==> src/rtl/uart_receiver.sv <==
// 8N1 serial receiver with input synchronizer and a one-entry holding register.
// data_valid/data_ack: a byte is taken on any clk edge where both are high; data_out holds while data_valid=1.
module uart_receiver #(
   parameter int CLKS_PER_BIT = 1,
   parameter int SYNC_STAGES  = 2
) (
   input  logic       clk,
   input  logic       reset,
   input  logic       uart_rx,
   input  logic       data_ack,
   output logic [7:0] data_out,
   output logic       data_valid,
   output logic       framing_error,
   output logic       overrun
);

   localparam logic [15:0] MID  = 16'(CLKS_PER_BIT / 2);
   localparam logic [15:0] LAST = 16'(CLKS_PER_BIT - 1);
   localparam logic [1:0]  FILL = 2'(SYNC_STAGES);

   typedef enum logic [1:0] {IDLE, START, DATA, STOP} state_t;

   state_t                 state;
   logic [SYNC_STAGES-1:0] sync;
   logic                   rx_s;
   logic [1:0]             fill;
   logic                   armed;
   logic [15:0]            cnt;
   logic [2:0]             bit_cnt;
   logic [7:0]             shift;

   assign rx_s = sync[SYNC_STAGES-1];

   always_ff @(posedge clk) begin
      if (reset) begin
         sync <= '1;
      end else begin
         sync[0] <= uart_rx;
         for (int i = 1; i < SYNC_STAGES; i++) sync[i] <= sync[i-1];
      end
   end

   always_ff @(posedge clk) begin
      if (reset) begin
         state         <= IDLE;
         armed         <= 1'b0;
         fill          <= 2'd0;
         cnt           <= 16'd0;
         bit_cnt       <= 3'd0;
         shift         <= 8'd0;
         data_out      <= 8'd0;
         data_valid    <= 1'b0;
         framing_error <= 1'b0;
         overrun       <= 1'b0;
      end else begin
         framing_error <= 1'b0;
         overrun       <= 1'b0;
         // The synchronizer's reset ones are not line samples; never arm on them.
         if (fill != FILL) fill <= fill + 2'd1;
         if (data_ack && data_valid) data_valid <= 1'b0;
         case (state)
            IDLE: begin
               if (rx_s && fill == FILL) armed <= 1'b1;
               if (armed && !rx_s) begin
                  bit_cnt <= 3'd0;
                  if (MID == 16'd0) begin
                     state <= DATA;
                     cnt   <= 16'd0;
                  end else begin
                     state <= START;
                     cnt   <= 16'd1;
                  end
               end
            end
            START: begin
               if (cnt == MID && rx_s) begin
                  state <= IDLE;
                  cnt   <= 16'd0;
               end else if (cnt == LAST) begin
                  state <= DATA;
                  cnt   <= 16'd0;
               end else begin
                  cnt <= cnt + 16'd1;
               end
            end
            DATA: begin
               if (cnt == MID) shift <= {rx_s, shift[7:1]};
               if (cnt == LAST) begin
                  cnt     <= 16'd0;
                  bit_cnt <= bit_cnt + 3'd1;
                  if (bit_cnt == 3'd7) state <= STOP;
               end else begin
                  cnt <= cnt + 16'd1;
               end
            end
            STOP: begin
               if (cnt == MID) begin
                  state <= IDLE;
                  cnt   <= 16'd0;
                  if (!rx_s) begin
                     framing_error <= 1'b1;
                     armed         <= 1'b0;
                  end else if (!data_valid || data_ack) begin
                     data_out   <= shift;
                     data_valid <= 1'b1;
                  end else begin
                     overrun <= 1'b1;
                  end
               end else begin
                  cnt <= cnt + 16'd1;
               end
            end
            default: state <= IDLE;
         endcase
      end
   end

endmodule

==> config.mk <==
export PLATFORM = asap7
export DESIGN_NAME = uart_receiver
export DESIGN_NICKNAME = d
export VERILOG_FILES = /design/src/rtl/uart_receiver.sv
export SDC_FILE = /design/constraint.sdc
export NUM_CORES = 1
export LEC_CHECK = 0
export BUFFER_PORTS_ARGS = -buffer_cell BUFx2_ASAP7_75t_R
export CORE_ASPECT_RATIO = 1.1
export CORE_MARGIN = 1
export CORE_UTILIZATION = 54
export CORNER = TC
export CTS_CLUSTER_SIZE = 8
export DETAILED_ROUTE_END_ITERATION = 8
export GPL_TIMING_DRIVEN = 1
export HOLD_SLACK_MARGIN = 5.0
export PLACE_DENSITY = 0.77
export SYNTH_ARGS = -nofsm -noshare
export SYNTH_HDL_FRONTEND = slang
export SYNTH_SLANG_ARGS = --single-unit
==> constraint.sdc <==
# times in ps, capacitances in fF
create_clock -name clk -period 290 [get_ports clk]
set_input_delay 58 -clock clk [delete_from_list [all_inputs] [get_ports clk]]
set_output_delay 58 -clock clk [all_outputs]
set_load 1 [all_outputs]
==> flow_results.xml, run 1 <==
<?xml version="1.0" encoding="UTF-8"?>
<metrics>
  <group name="floorplanning">
    <metric name="dieHeight" unit="um">9.768</metric>
    <metric name="start_util" unit="%">55.83</metric>
    <metric name="core.rowCount" unit="">28</metric>
    <metric name="die_width" unit="um">9.062</metric>
    <metric name="die_area" unit="um2">88.52</metric>
    <metric name="top_level_ports" unit="">15</metric>
    <metric name="coreArea" unit="um2">53.07</metric>
  </group>
  <group name="sta">
    <metric name="final_critical_path_required_period" unit="ps">276.5</metric>
    <metric name="timing.slew.headroom" unit="%">80.02</metric>
    <metric name="finalHoldViolations" unit="">0</metric>
    <metric name="final_worst_path_setup_slack" unit="ps">13.52</metric>
    <metric name="setup_violations" unit="">0</metric>
    <metric name="max_freq" unit="GHz">3.617</metric>
    <metric name="tns" unit="ps">0</metric>
    <metric name="rsz_0062_raised_after_global_routing" unit="">no</metric>
    <metric name="clock-skew-final" unit="ps">6.160</metric>
    <metric name="slew_viol_final" unit="">0</metric>
    <metric name="final.period_utilization" unit="%">95.34</metric>
    <metric name="worst-slew-pin-transition" unit="ps">63.95</metric>
  </group>
  <group name="run_status">
    <metric name="status" unit="">completed</metric>
  </group>
  <group name="clock_tree">
    <metric name="cts_tree" unit="">done</metric>
    <metric name="root_buffer" unit="">BUFx2_ASAP7_75t_R</metric>
    <metric name="tritoncts.num_buffers" unit="">5</metric>
    <metric name="cts-root-to-sink-buffers" unit="">2</metric>
    <metric name="clk_pin_slew" unit="ps">41</metric>
    <metric name="cts-hold-fix-buffers" unit="">0</metric>
    <metric name="cts.sinks" unit="">45</metric>
    <metric name="cts-resized-gates" unit="">0</metric>
    <metric name="cts_setup_buffers" unit="">0</metric>
    <metric name="worst_skew_pair.late_latency" unit="ps">55</metric>
    <metric name="cts_htree_levels" unit="">2</metric>
  </group>
  <group name="drt">
    <metric name="detailedRoute.firstIterationViolations" unit="">22</metric>
    <metric name="avgRoutedWirePerCell" unit="um">1.369</metric>
    <metric name="wl" unit="um">430</metric>
    <metric name="via_count" unit="">1921</metric>
    <metric name="drc" unit="">0</metric>
    <metric name="drt-vias-per-instance" unit="">6.118</metric>
    <metric name="drt_first_pass_iters" unit="">3</metric>
    <metric name="final_antenna_net_count" unit="">0</metric>
  </group>
  <group name="yosys">
    <metric name="ys_top_cells_by_area" unit="">DFFHQNx1_ASAP7_75t_R 44%, NAND2x1_ASAP7_75t_R 9.4%, OA211x2_ASAP7_75t_R 6.7%, AND3x1_ASAP7_75t_R 5.0%, INVx1_ASAP7_75t_R 4.4%</metric>
    <metric name="synth_async_sr_flop_share" unit="%">0</metric>
    <metric name="synth_nets" unit="">236</metric>
    <metric name="synth-compound-area-share" unit="%">15.16</metric>
    <metric name="synth_comb_area_leader" unit="">simple AND/OR/NAND/NOR gates</metric>
    <metric name="post-synth-top-area-cell" unit="">DFFHQNx1_ASAP7_75t_R</metric>
    <metric name="synth.ff_latch_count" unit="">45</metric>
    <metric name="synthSimpleGateAreaFrac" unit="%">31.10</metric>
    <metric name="synth-main-ff-cell" unit="">DFFHQNx1_ASAP7_75t_R</metric>
    <metric name="yosysMostFrequentCell" unit="">DFFHQNx1_ASAP7_75t_R</metric>
    <metric name="yosys.cell_types.count" unit="">23</metric>
    <metric name="synth_common_cells" unit="">45 x DFFHQNx1_ASAP7_75t_R, 32 x NAND2x1_ASAP7_75t_R, 30 x INVx1_ASAP7_75t_R</metric>
    <metric name="parity_gate_share_of_the_synthesized_area_counting_xor_and_xnor_cells" unit="%">1.624</metric>
    <metric name="mapped_cells" unit="">232</metric>
    <metric name="synth_adder_area_share" unit="%">0</metric>
    <metric name="ys_seq_area_share" unit="%">44.29</metric>
    <metric name="post_synth.cell_area_avg" unit="um2">0.1277</metric>
    <metric name="synth.cell_area" unit="um2">29.63</metric>
    <metric name="synthesis.yosys.warnings" unit="">1</metric>
    <metric name="area_fraction_of_the_dominant_cell_type_after_synthesis" unit="%">44.29</metric>
  </group>
  <group name="power">
    <metric name="highest_ir_drop_seen_on_vdd" unit="V">0.002952</metric>
    <metric name="pwr_density_cell" unit="nW/um2">12700</metric>
    <metric name="leakage" unit="nW">32.78</metric>
  </group>
  <group name="layout">
    <metric name="final_net_count" unit="">262</metric>
    <metric name="final-seq-area" unit="um2">13.12</metric>
    <metric name="nFillCells" unit="">295</metric>
    <metric name="multi_input_gate_area" unit="um2">14.19</metric>
    <metric name="antennaDiodeCount" unit="">0</metric>
    <metric name="area_growth_syn_to_layout" unit="%">13.04</metric>
    <metric name="drive_gt1_share" unit="%">31.78</metric>
  </group>
  <group name="worst_setup_path">
    <metric name="crit_fanout" unit="">15</metric>
    <metric name="start_to_end_type_of_the_worst_setup_path" unit="">flop to flop</metric>
    <metric name="worstPathArrival" unit="ps">320</metric>
    <metric name="timing.critical_path.required" unit="ps">334</metric>
    <metric name="critical_path.reg2reg.startpoint" unit="">state[0]$_SDFFE_PP0P_</metric>
    <metric name="timing.critical_path.from_type" unit="">flop</metric>
    <metric name="crit_start" unit="">state[0]$_SDFFE_PP0P_</metric>
    <metric name="critPathCaptureType" unit="">flop</metric>
  </group>
  <group name="run">
    <metric name="maxCapViolations" unit="">0</metric>
  </group>
  <group name="min_path">
    <metric name="worst_hold_startpoint" unit="">uart_rx</metric>
    <metric name="holdCritPathClass" unit="">input port to flop</metric>
  </group>
  <group name="global_route">
    <metric name="largest_net_degree_at_the_start_of_global_routing" unit="">22</metric>
    <metric name="grt_overflow" unit="">0</metric>
    <metric name="first_global_vias" unit="">1779</metric>
    <metric name="grt_first_pass_wirelength" unit="um">737</metric>
    <metric name="groute.usage.overall" unit="%">6.379</metric>
  </group>
  <group name="place">
    <metric name="place_congestion" unit="">0.5124</metric>
    <metric name="port-buffer-count" unit="">14</metric>
    <metric name="place_hpwl" unit="um">315.2</metric>
    <metric name="dp_worst_setup_slack" unit="ps">18.39</metric>
  </group>
</metrics>
stage by stage:
step | area (um2) | hold WS, ps | cells | util (%) | power (W)
after floorplan | 29.63 | 45.68 | 232 | - | 0.0003344
after global placement | 32.85 | 45.67 | 307 | 61.90 | 0.0003432
after detailed placement | 32.85 | 46.45 | 307 | 61.90 | 0.0003442
after CTS | 33.49 | 15.83 | 314 | 63.10 | 0.0004275
after global routing | 33.49 | 13.68 | 314 | 63.10 | 0.0004389
final | 33.49 | 17.18 | 314 | 63.10 | 0.0004255
worst paths after layout:
path,depth (start not counted),endpoint,slack [ps]
worst max register to register,5,cnt[10]$_SDFFE_PP0P_,14
worst min register to register,1,sync[1]$_SDFF_PP1_,45
worst min-delay path,2,sync[0]$_SDFF_PP1_,17
worst max-delay path,5,cnt[10]$_SDFFE_PP0P_,14
registers in the layout, indices dropped and copies added (netlist names):
name,count
shift,8
cnt,16
state,2
bit_cnt,3
framing_error,1
fill,2
data_out,8
sync,2
armed,1
overrun,1
data_valid,1
placed cells by master (no fill, tap or decap), types with 7 or more instances in the layout:
cell type,count
AND2x2_ASAP7_75t_R,8
AND3x1_ASAP7_75t_R,17
AND4x1_ASAP7_75t_R,7
BUFx2_ASAP7_75t_R,19
BUFx3_ASAP7_75t_R,18
DFFHQNx1_ASAP7_75t_R,45
INVx1_ASAP7_75t_R,30
NAND2x1_ASAP7_75t_R,32
OA211x2_ASAP7_75t_R,17
OA21x2_ASAP7_75t_R,8
OR3x1_ASAP7_75t_R,12
OR4x1_ASAP7_75t_R,12
cell type report:
type                    instances  area share (%)
multi-input cells             144           42.36
inverters                      30           3.918
clock inverters                 1          0.2177
well taps                      56           4.876
clock buffers                   6           1.698
flip-flops and latches         45           39.18
repair buffers                 32           7.749
cell families (layout without fill, tap and decap cells):
logic type / Yosys count / count (layout)
AO/OA/AOI/OAI: 40 / 40
XOR/XNOR: 3 / 3
buffers and inverters: 43 / 69
flip-flops: 45 / 45
AND/OR/NAND/NOR: 101 / 101
layer usage:
layer | vias up | routed length [um] | global-route usage, %
M7 | - | 0 | 0
M6 | 0 | 0 | 0
M5 | 0 | 10 | 1.987
M4 | 13 | 30 | 2.400
M3 | 65 | 214 | 12.32
M2 | 1008 | 175 | 14.52
M1 | 835 | - | -
report_power, final:
part / switching [W] / total [W] / internal (W) / leakage, nW
Clock: 0.0000564 / 0.0000900 / 0.0000336 / 0.725
Sequential: 0.0000150 / 0.000229 / 0.000214 / 9.89
Combinational: 0.0000578 / 0.000107 / 0.0000488 / 22.2
critical path, cell delays in order (launching register included):
cell and delay (ps):
DFFHQNx1_ASAP7_75t_R 79, AND2x2_ASAP7_75t_R 37, OA21x2_ASAP7_75t_R 37, OR4x1_ASAP7_75t_R 54, XOR2x2_ASAP7_75t_R 39, AND2x4_ASAP7_75t_R 18
No activity file was read; power rests on OpenSTA's default activity.
==> run 2: changes to the inputs <==
--- a/config.mk
+++ b/config.mk
@@ -6,7 +6,6 @@
 export NUM_CORES = 1
 export LEC_CHECK = 0
 export BUFFER_PORTS_ARGS = -buffer_cell BUFx2_ASAP7_75t_R
-export CORE_ASPECT_RATIO = 1.1
 export CORE_MARGIN = 1
 export CORE_UTILIZATION = 54
 export CORNER = TC
==> flow_results.xml, run 2 (synthesis gave the netlist of run 1 again) <==
<?xml version="1.0" encoding="UTF-8"?>
<metrics>
  <group name="drt">
    <metric name="wl_m2" unit="um">180</metric>
    <metric name="drc" unit="">0</metric>
    <metric name="drt-vias-per-instance" unit="">6.288</metric>
    <metric name="wl" unit="um">444</metric>
    <metric name="final_antenna_net_count" unit="">0</metric>
    <metric name="avgRoutedWirePerCell" unit="um">1.419</metric>
    <metric name="m3_wirelength" unit="um">226</metric>
    <metric name="via_count" unit="">1968</metric>
    <metric name="detailedRoute.firstIterationViolations" unit="">20</metric>
    <metric name="m4_wire_length" unit="um">26</metric>
    <metric name="drt_first_pass_iters" unit="">2</metric>
  </group>
  <group name="sta">
    <metric name="setup_violations" unit="">0</metric>
    <metric name="finalHoldViolations" unit="">0</metric>
    <metric name="final_worst_path_setup_slack" unit="ps">12.55</metric>
    <metric name="timing.slew.headroom" unit="%">78.98</metric>
    <metric name="tns" unit="ps">0</metric>
    <metric name="slew_viol_final" unit="">0</metric>
    <metric name="rsz_0062_raised_after_global_routing" unit="">no</metric>
    <metric name="final.period_utilization" unit="%">95.67</metric>
    <metric name="max_freq" unit="GHz">3.604</metric>
    <metric name="clock-skew-final" unit="ps">5.042</metric>
    <metric name="final_critical_path_required_period" unit="ps">277.5</metric>
    <metric name="worst-slew-pin-transition" unit="ps">67.27</metric>
  </group>
  <group name="place">
    <metric name="dp_worst_setup_slack" unit="ps">22.10</metric>
    <metric name="port-buffer-count" unit="">14</metric>
    <metric name="place_hpwl" unit="um">330.9</metric>
    <metric name="place_congestion" unit="">0.5019</metric>
    <metric name="placed_area" unit="um2">32.91</metric>
  </group>
  <group name="clock_tree">
    <metric name="cts-hold-fix-buffers" unit="">0</metric>
    <metric name="cts-resized-gates" unit="">0</metric>
    <metric name="cts_setup_buffers" unit="">0</metric>
    <metric name="worst_skew_pair.late_latency" unit="ps">54</metric>
    <metric name="cts.sinks" unit="">45</metric>
    <metric name="cts_htree_levels" unit="">2</metric>
    <metric name="root_buffer" unit="">BUFx2_ASAP7_75t_R</metric>
    <metric name="cts-root-to-sink-buffers" unit="">2</metric>
    <metric name="cts_tree" unit="">done</metric>
    <metric name="clk_pin_slew" unit="ps">38</metric>
    <metric name="tritoncts.num_buffers" unit="">5</metric>
  </group>
  <group name="floorplanning">
    <metric name="die_area" unit="um2">88.49</metric>
    <metric name="core.rowCount" unit="">27</metric>
    <metric name="top_level_ports" unit="">15</metric>
    <metric name="coreArea" unit="um2">53.54</metric>
    <metric name="die_width" unit="um">9.407</metric>
    <metric name="dieHeight" unit="um">9.407</metric>
    <metric name="start_util" unit="%">55.34</metric>
  </group>
  <group name="layout">
    <metric name="area_growth_syn_to_layout" unit="%">13.04</metric>
    <metric name="final_cell_mix" unit="">45 x DFFHQNx1_ASAP7_75t_R, 32 x NAND2x1_ASAP7_75t_R, 30 x INVx1_ASAP7_75t_R, 22 x BUFx2_ASAP7_75t_R</metric>
    <metric name="final_net_count" unit="">262</metric>
    <metric name="drive_gt1_share" unit="%">32.05</metric>
    <metric name="antennaDiodeCount" unit="">0</metric>
    <metric name="design_area" unit="um2">33.49</metric>
    <metric name="layout_top_registers" unit="">cnt x16, data_out x8, shift x8</metric>
    <metric name="largest_register_ffs" unit="">16</metric>
    <metric name="largest-register" unit="">cnt</metric>
    <metric name="layout.cells.most_common" unit="">DFFHQNx1_ASAP7_75t_R</metric>
  </group>
  <group name="worst_setup_path">
    <metric name="crit_fanout" unit="">6</metric>
    <metric name="worst-r2r-cell-count" unit="">5</metric>
    <metric name="setup.reg_to_reg.worst_slack" unit="ps">13</metric>
    <metric name="reg2reg_to" unit="">cnt[10]$_SDFFE_PP0P_</metric>
    <metric name="start_to_end_type_of_the_worst_setup_path" unit="">flop to flop</metric>
    <metric name="critPathCaptureType" unit="">flop</metric>
    <metric name="crit_start" unit="">cnt[0]$_SDFFE_PP0P_</metric>
    <metric name="timing.critical_path.required" unit="ps">333</metric>
    <metric name="critical_path.reg2reg.startpoint" unit="">cnt[0]$_SDFFE_PP0P_</metric>
    <metric name="worstPathArrival" unit="ps">320</metric>
    <metric name="timing.critical_path.from_type" unit="">flop</metric>
  </group>
  <group name="min_path">
    <metric name="hold_path_end" unit="">sync[0]$_SDFF_PP1_</metric>
    <metric name="holdCritPathClass" unit="">input port to flop</metric>
    <metric name="worst_hold_startpoint" unit="">uart_rx</metric>
    <metric name="holdPathStages" unit="">2</metric>
  </group>
  <group name="power">
    <metric name="pwr_density_cell" unit="nW/um2">12660</metric>
    <metric name="highest_ir_drop_seen_on_vdd" unit="V">0.003310</metric>
    <metric name="leakage" unit="nW">32.92</metric>
  </group>
  <group name="global_route">
    <metric name="grt_first_pass_wirelength" unit="um">773</metric>
    <metric name="largest_net_degree_at_the_start_of_global_routing" unit="">17</metric>
    <metric name="groute.usage.overall" unit="%">6.684</metric>
    <metric name="grt_overflow" unit="">0</metric>
    <metric name="first_global_vias" unit="">1866</metric>
  </group>
  <group name="run_status">
    <metric name="status" unit="">completed</metric>
  </group>
  <group name="run">
    <metric name="maxCapViolations" unit="">0</metric>
  </group>
</metrics>
[run 2: final cells by class]
class | count | area, um2
well taps | 54 | 1.575
inverters | 30 | 1.312
clock buffers | 8 | 0.5832
multi-input cells | 144 | 14.19
repair buffers | 32 | 2.712
fillers | 306 | 20.05
flip-flops and latches | 45 | 13.12
[run 2: through the flow]
stage                     hold slack (ps)  instances  utilization (%)  total power [W]
final                               20.49        313            62.55        0.0004240
after global routing                16.80        313            62.55        0.0004377
after CTS                           18.92        313            62.55        0.0004257
after detailed placement            47.15        305            61.47        0.0003500
after global placement              46.36        305            61.47        0.0003491
after floorplan                     45.68        232                -        0.0003344
[run 2: routing by layer]
layer  global-route usage, %  vias up  part of all wire, %
M7                         0        -                    0
M5                     2.240        0                  2.5
M3                     13.77       68                   51
M6                         0        0                    0
M2                     14.41     1050                   41
M1                         -      836                    -
M4                     1.956       14                  5.9
[run 2: critical path, cell delays in order, from the launching register on]
cell and delay (ps):
DFFHQNx1_ASAP7_75t_R 61, OR3x1_ASAP7_75t_R 40, OR4x1_ASAP7_75t_R 55, OR4x1_ASAP7_75t_R 52, XOR2x2_ASAP7_75t_R 39, AND2x4_ASAP7_75t_R 18
[run 2: worst max-delay path by stage]
stage	endpoint	slack [ps]	cells past startpoint
2_1_floorplan	cnt[10]$_SDFFE_PP0P_	0.7	6
3_3_place_gp	cnt[10]$_SDFFE_PP0P_	23	5
3_5_place_dp	cnt[10]$_SDFFE_PP0P_	22	5
4_1_cts	cnt[10]$_SDFFE_PP0P_	15	5
5_1_grt	cnt[10]$_SDFFE_PP0P_	7	5
6_report	cnt[10]$_SDFFE_PP0P_	13	5
[run 2: power by group]
group / leakage, nW / switching, W / internal (W)
clock: 0.546 / 0.0000544 / 0.0000277
sequential: 9.89 / 0.0000145 / 0.000214
combinational: 22.5 / 0.0000600 / 0.0000534
==> run 3: changes to the inputs <==
--- a/config.mk
+++ b/config.mk
@@ -5,12 +5,12 @@
 export SDC_FILE = /design/constraint.sdc
 export NUM_CORES = 1
 export LEC_CHECK = 0
-export BUFFER_PORTS_ARGS = -buffer_cell BUFx2_ASAP7_75t_R
 export CORE_MARGIN = 1
-export CORE_UTILIZATION = 54
+export CORE_UTILIZATION = 56
 export CORNER = TC
 export CTS_CLUSTER_SIZE = 8
 export DETAILED_ROUTE_END_ITERATION = 8
+export DONT_BUFFER_PORTS = 1
 export GPL_TIMING_DRIVEN = 1
 export HOLD_SLACK_MARGIN = 5.0
 export PLACE_DENSITY = 0.77
==> flow_results.xml, run 3 (synthesis gave the netlist of run 1 again) <==
<?xml version="1.0" encoding="UTF-8"?>
<metrics>
  <group name="run_status">
    <metric name="status" unit="">completed</metric>
  </group>
  <group name="global_route">
    <metric name="groute.usage.overall" unit="%">6.413</metric>
    <metric name="largest_net_degree_at_the_start_of_global_routing" unit="">28</metric>
    <metric name="grt_first_pass_wirelength" unit="um">734</metric>
    <metric name="grt_overflow" unit="">0</metric>
    <metric name="first_global_vias" unit="">1747</metric>
  </group>
  <group name="worst_setup_path">
    <metric name="critical-path-top-cell-by-count" unit="">OR4x1_ASAP7_75t_R</metric>
    <metric name="start_to_end_type_of_the_worst_setup_path" unit="">flop to flop</metric>
    <metric name="crit_fanout" unit="">6</metric>
    <metric name="critical-path-slowest-cell" unit="">DFFHQNx1_ASAP7_75t_R</metric>
    <metric name="timing.critical_path.from_type" unit="">flop</metric>
    <metric name="critPathCaptureType" unit="">flop</metric>
    <metric name="worst-r2r-cell-count" unit="">5</metric>
    <metric name="cell_by_cell_listing_of_the_critical_path" unit="">OR3x1 -&gt; OR4x1 -&gt; OR4x1 -&gt; XOR2x2 -&gt; AND2x4</metric>
    <metric name="setup.reg_to_reg.worst_slack" unit="ps">7</metric>
    <metric name="critical_path.reg2reg.startpoint" unit="">cnt[1]$_SDFFE_PP0P_</metric>
    <metric name="timing.critical_path.required" unit="ps">336</metric>
    <metric name="reg2reg_to" unit="">cnt[10]$_SDFFE_PP0P_</metric>
    <metric name="crit_family" unit="">simple AND/OR/NAND/NOR gates</metric>
    <metric name="cpPeakStageDelay" unit="ps">71</metric>
    <metric name="critical_path_buf_inv_count" unit="">0</metric>
    <metric name="worstPathArrival" unit="ps">329</metric>
  </group>
  <group name="sta">
    <metric name="finalHoldViolations" unit="">0</metric>
    <metric name="timing.slew.headroom" unit="%">79.91</metric>
    <metric name="final_critical_path_required_period" unit="ps">283.0</metric>
    <metric name="setup_violations" unit="">0</metric>
    <metric name="rsz_0062_raised_after_global_routing" unit="">no</metric>
    <metric name="final_worst_path_setup_slack" unit="ps">7.002</metric>
    <metric name="clock-skew-final" unit="ps">4.988</metric>
    <metric name="max_freq" unit="GHz">3.534</metric>
    <metric name="slew_viol_final" unit="">0</metric>
    <metric name="final.period_utilization" unit="%">97.59</metric>
    <metric name="worst-slew-pin-transition" unit="ps">64.27</metric>
    <metric name="tns" unit="ps">0</metric>
  </group>
  <group name="floorplanning">
    <metric name="die_area" unit="um2">85.99</metric>
    <metric name="dieHeight" unit="um">9.273</metric>
    <metric name="coreArea" unit="um2">50.80</metric>
    <metric name="die_width" unit="um">9.273</metric>
    <metric name="core.rowCount" unit="">26</metric>
    <metric name="top_level_ports" unit="">15</metric>
    <metric name="start_util" unit="%">58.32</metric>
  </group>
  <group name="layout">
    <metric name="drive_gt1_share" unit="%">27.27</metric>
    <metric name="largest-register" unit="">cnt</metric>
    <metric name="antennaDiodeCount" unit="">0</metric>
    <metric name="final_cell_mix" unit="">45 x DFFHQNx1_ASAP7_75t_R, 32 x NAND2x1_ASAP7_75t_R, 30 x INVx1_ASAP7_75t_R, 17 x AND3x1_ASAP7_75t_R, 17 x OA211x2_ASAP7_75t_R</metric>
    <metric name="area_growth_syn_to_layout" unit="%">8.906</metric>
    <metric name="largest_register_ffs" unit="">16</metric>
    <metric name="layout_top_registers" unit="">cnt x16, data_out x8, shift x8</metric>
    <metric name="final_net_count" unit="">245</metric>
    <metric name="layout.cells.most_common" unit="">DFFHQNx1_ASAP7_75t_R</metric>
  </group>
  <group name="drt">
    <metric name="final_antenna_net_count" unit="">0</metric>
    <metric name="via_count" unit="">1881</metric>
    <metric name="wl" unit="um">422</metric>
    <metric name="drt-vias-per-instance" unit="">6.398</metric>
    <metric name="avgRoutedWirePerCell" unit="um">1.435</metric>
    <metric name="drc" unit="">0</metric>
    <metric name="detailedRoute.firstIterationViolations" unit="">16</metric>
    <metric name="drt_first_pass_iters" unit="">4</metric>
  </group>
  <group name="min_path">
    <metric name="holdCritPathClass" unit="">input port to flop</metric>
    <metric name="worst_hold_startpoint" unit="">data_ack</metric>
    <metric name="hold_path_end" unit="">data_valid$_SDFF_PP0_</metric>
    <metric name="holdPathStages" unit="">2</metric>
  </group>
  <group name="clock_tree">
    <metric name="cts-resized-gates" unit="">0</metric>
    <metric name="cts.sinks" unit="">45</metric>
    <metric name="worst_skew_pair.late_latency" unit="ps">56</metric>
    <metric name="cts_tree" unit="">done</metric>
    <metric name="cts-root-to-sink-buffers" unit="">2</metric>
    <metric name="root_buffer" unit="">BUFx2_ASAP7_75t_R</metric>
    <metric name="clk_pin_slew" unit="ps">41</metric>
    <metric name="cts_htree_levels" unit="">2</metric>
    <metric name="tritoncts.num_buffers" unit="">5</metric>
    <metric name="cts_setup_buffers" unit="">0</metric>
  </group>
  <group name="run">
    <metric name="maxCapViolations" unit="">0</metric>
  </group>
  <group name="power">
    <metric name="pwr_density_cell" unit="nW/um2">13550</metric>
    <metric name="leakage" unit="nW">30.70</metric>
    <metric name="highest_ir_drop_seen_on_vdd" unit="V">0.002961</metric>
  </group>
  <group name="place">
    <metric name="port-buffer-count" unit="">0</metric>
    <metric name="place_hpwl" unit="um">296.8</metric>
    <metric name="place_congestion" unit="">0.5002</metric>
    <metric name="dp_worst_setup_slack" unit="ps">9.030</metric>
  </group>
</metrics>
## run 3: cell types whose count changed in the layout (fill, tap and decap cells not counted)
cell,before,now
BUFx3_ASAP7_75t_R,16,12
BUFx4f_ASAP7_75t_R,0,1
BUFx10_ASAP7_75t_R,0,1
INVx5_ASAP7_75t_R,0,1
BUFx2_ASAP7_75t_R,22,7
BUFx6f_ASAP7_75t_R,2,1
## run 3: worst max path at each step
stage,startpoint,to,slack (ps),depth (start not counted)
2_1_floorplan,cnt[0]$_SDFFE_PP0P_,cnt[10]$_SDFFE_PP0P_,0.7,6
3_5_place_dp,cnt[1]$_SDFFE_PP0P_,cnt[10]$_SDFFE_PP0P_,9,5
4_1_cts,cnt[1]$_SDFFE_PP0P_,cnt[10]$_SDFFE_PP0P_,2,5
5_1_grt,cnt[1]$_SDFFE_PP0P_,cnt[10]$_SDFFE_PP0P_,0.7,5
3_3_place_gp,cnt[1]$_SDFFE_PP0P_,cnt[10]$_SDFFE_PP0P_,10,5
6_report,cnt[1]$_SDFFE_PP0P_,cnt[10]$_SDFFE_PP0P_,7,5
## run 3: timing repair
action                                  in CTS  in global routing
hold buffers                                 2                  0
endpoints found under the setup margin       0                  1
endpoints found under the hold margin        6                  0
## run 3: cell type report
type / instances / area [um2]
Fill cell: 272 / 18.53
Multi-Input combinational cell: 144 / 14.19
Sequential cell: 45 / 13.12
Tap cell: 52 / 1.516
Timing Repair Buffer: 15 / 1.341
Inverter: 30 / 1.312
Clock buffer: 7 / 0.6853
Clock inverter: 1 / 0.1021
## run 3: routing by layer
metal,vias up,wire length (um),GRT usage [%]
M7,-,0,0
M5,0,15,2.564
M3,82,194,11.36
M6,0,0,0
M4,15,23,2.125
M1,802,-,-
M2,982,187,15.46
## run 3: through the flow
step	std cells	util, %	power (W)	area [um2]	hold slack, ps
floorplan	232	-	0.0003344	29.63	45.68
global placement	284	61.68	0.0003429	31.33	46.07
detailed placement	284	61.68	0.0003433	31.33	46.98
CTS	294	63.52	0.0004393	32.27	12.67
global route	294	63.52	0.0004509	32.27	11.09
finish	294	63.52	0.0004373	32.27	13.90
## run 3: where the power goes
group / total (W) / switching [W] / internal, W
Sequential: 0.000228 / 0.0000141 / 0.000214
Combinational: 0.000108 / 0.0000588 / 0.0000492
Clock: 0.000101 / 0.0000608 / 0.0000406
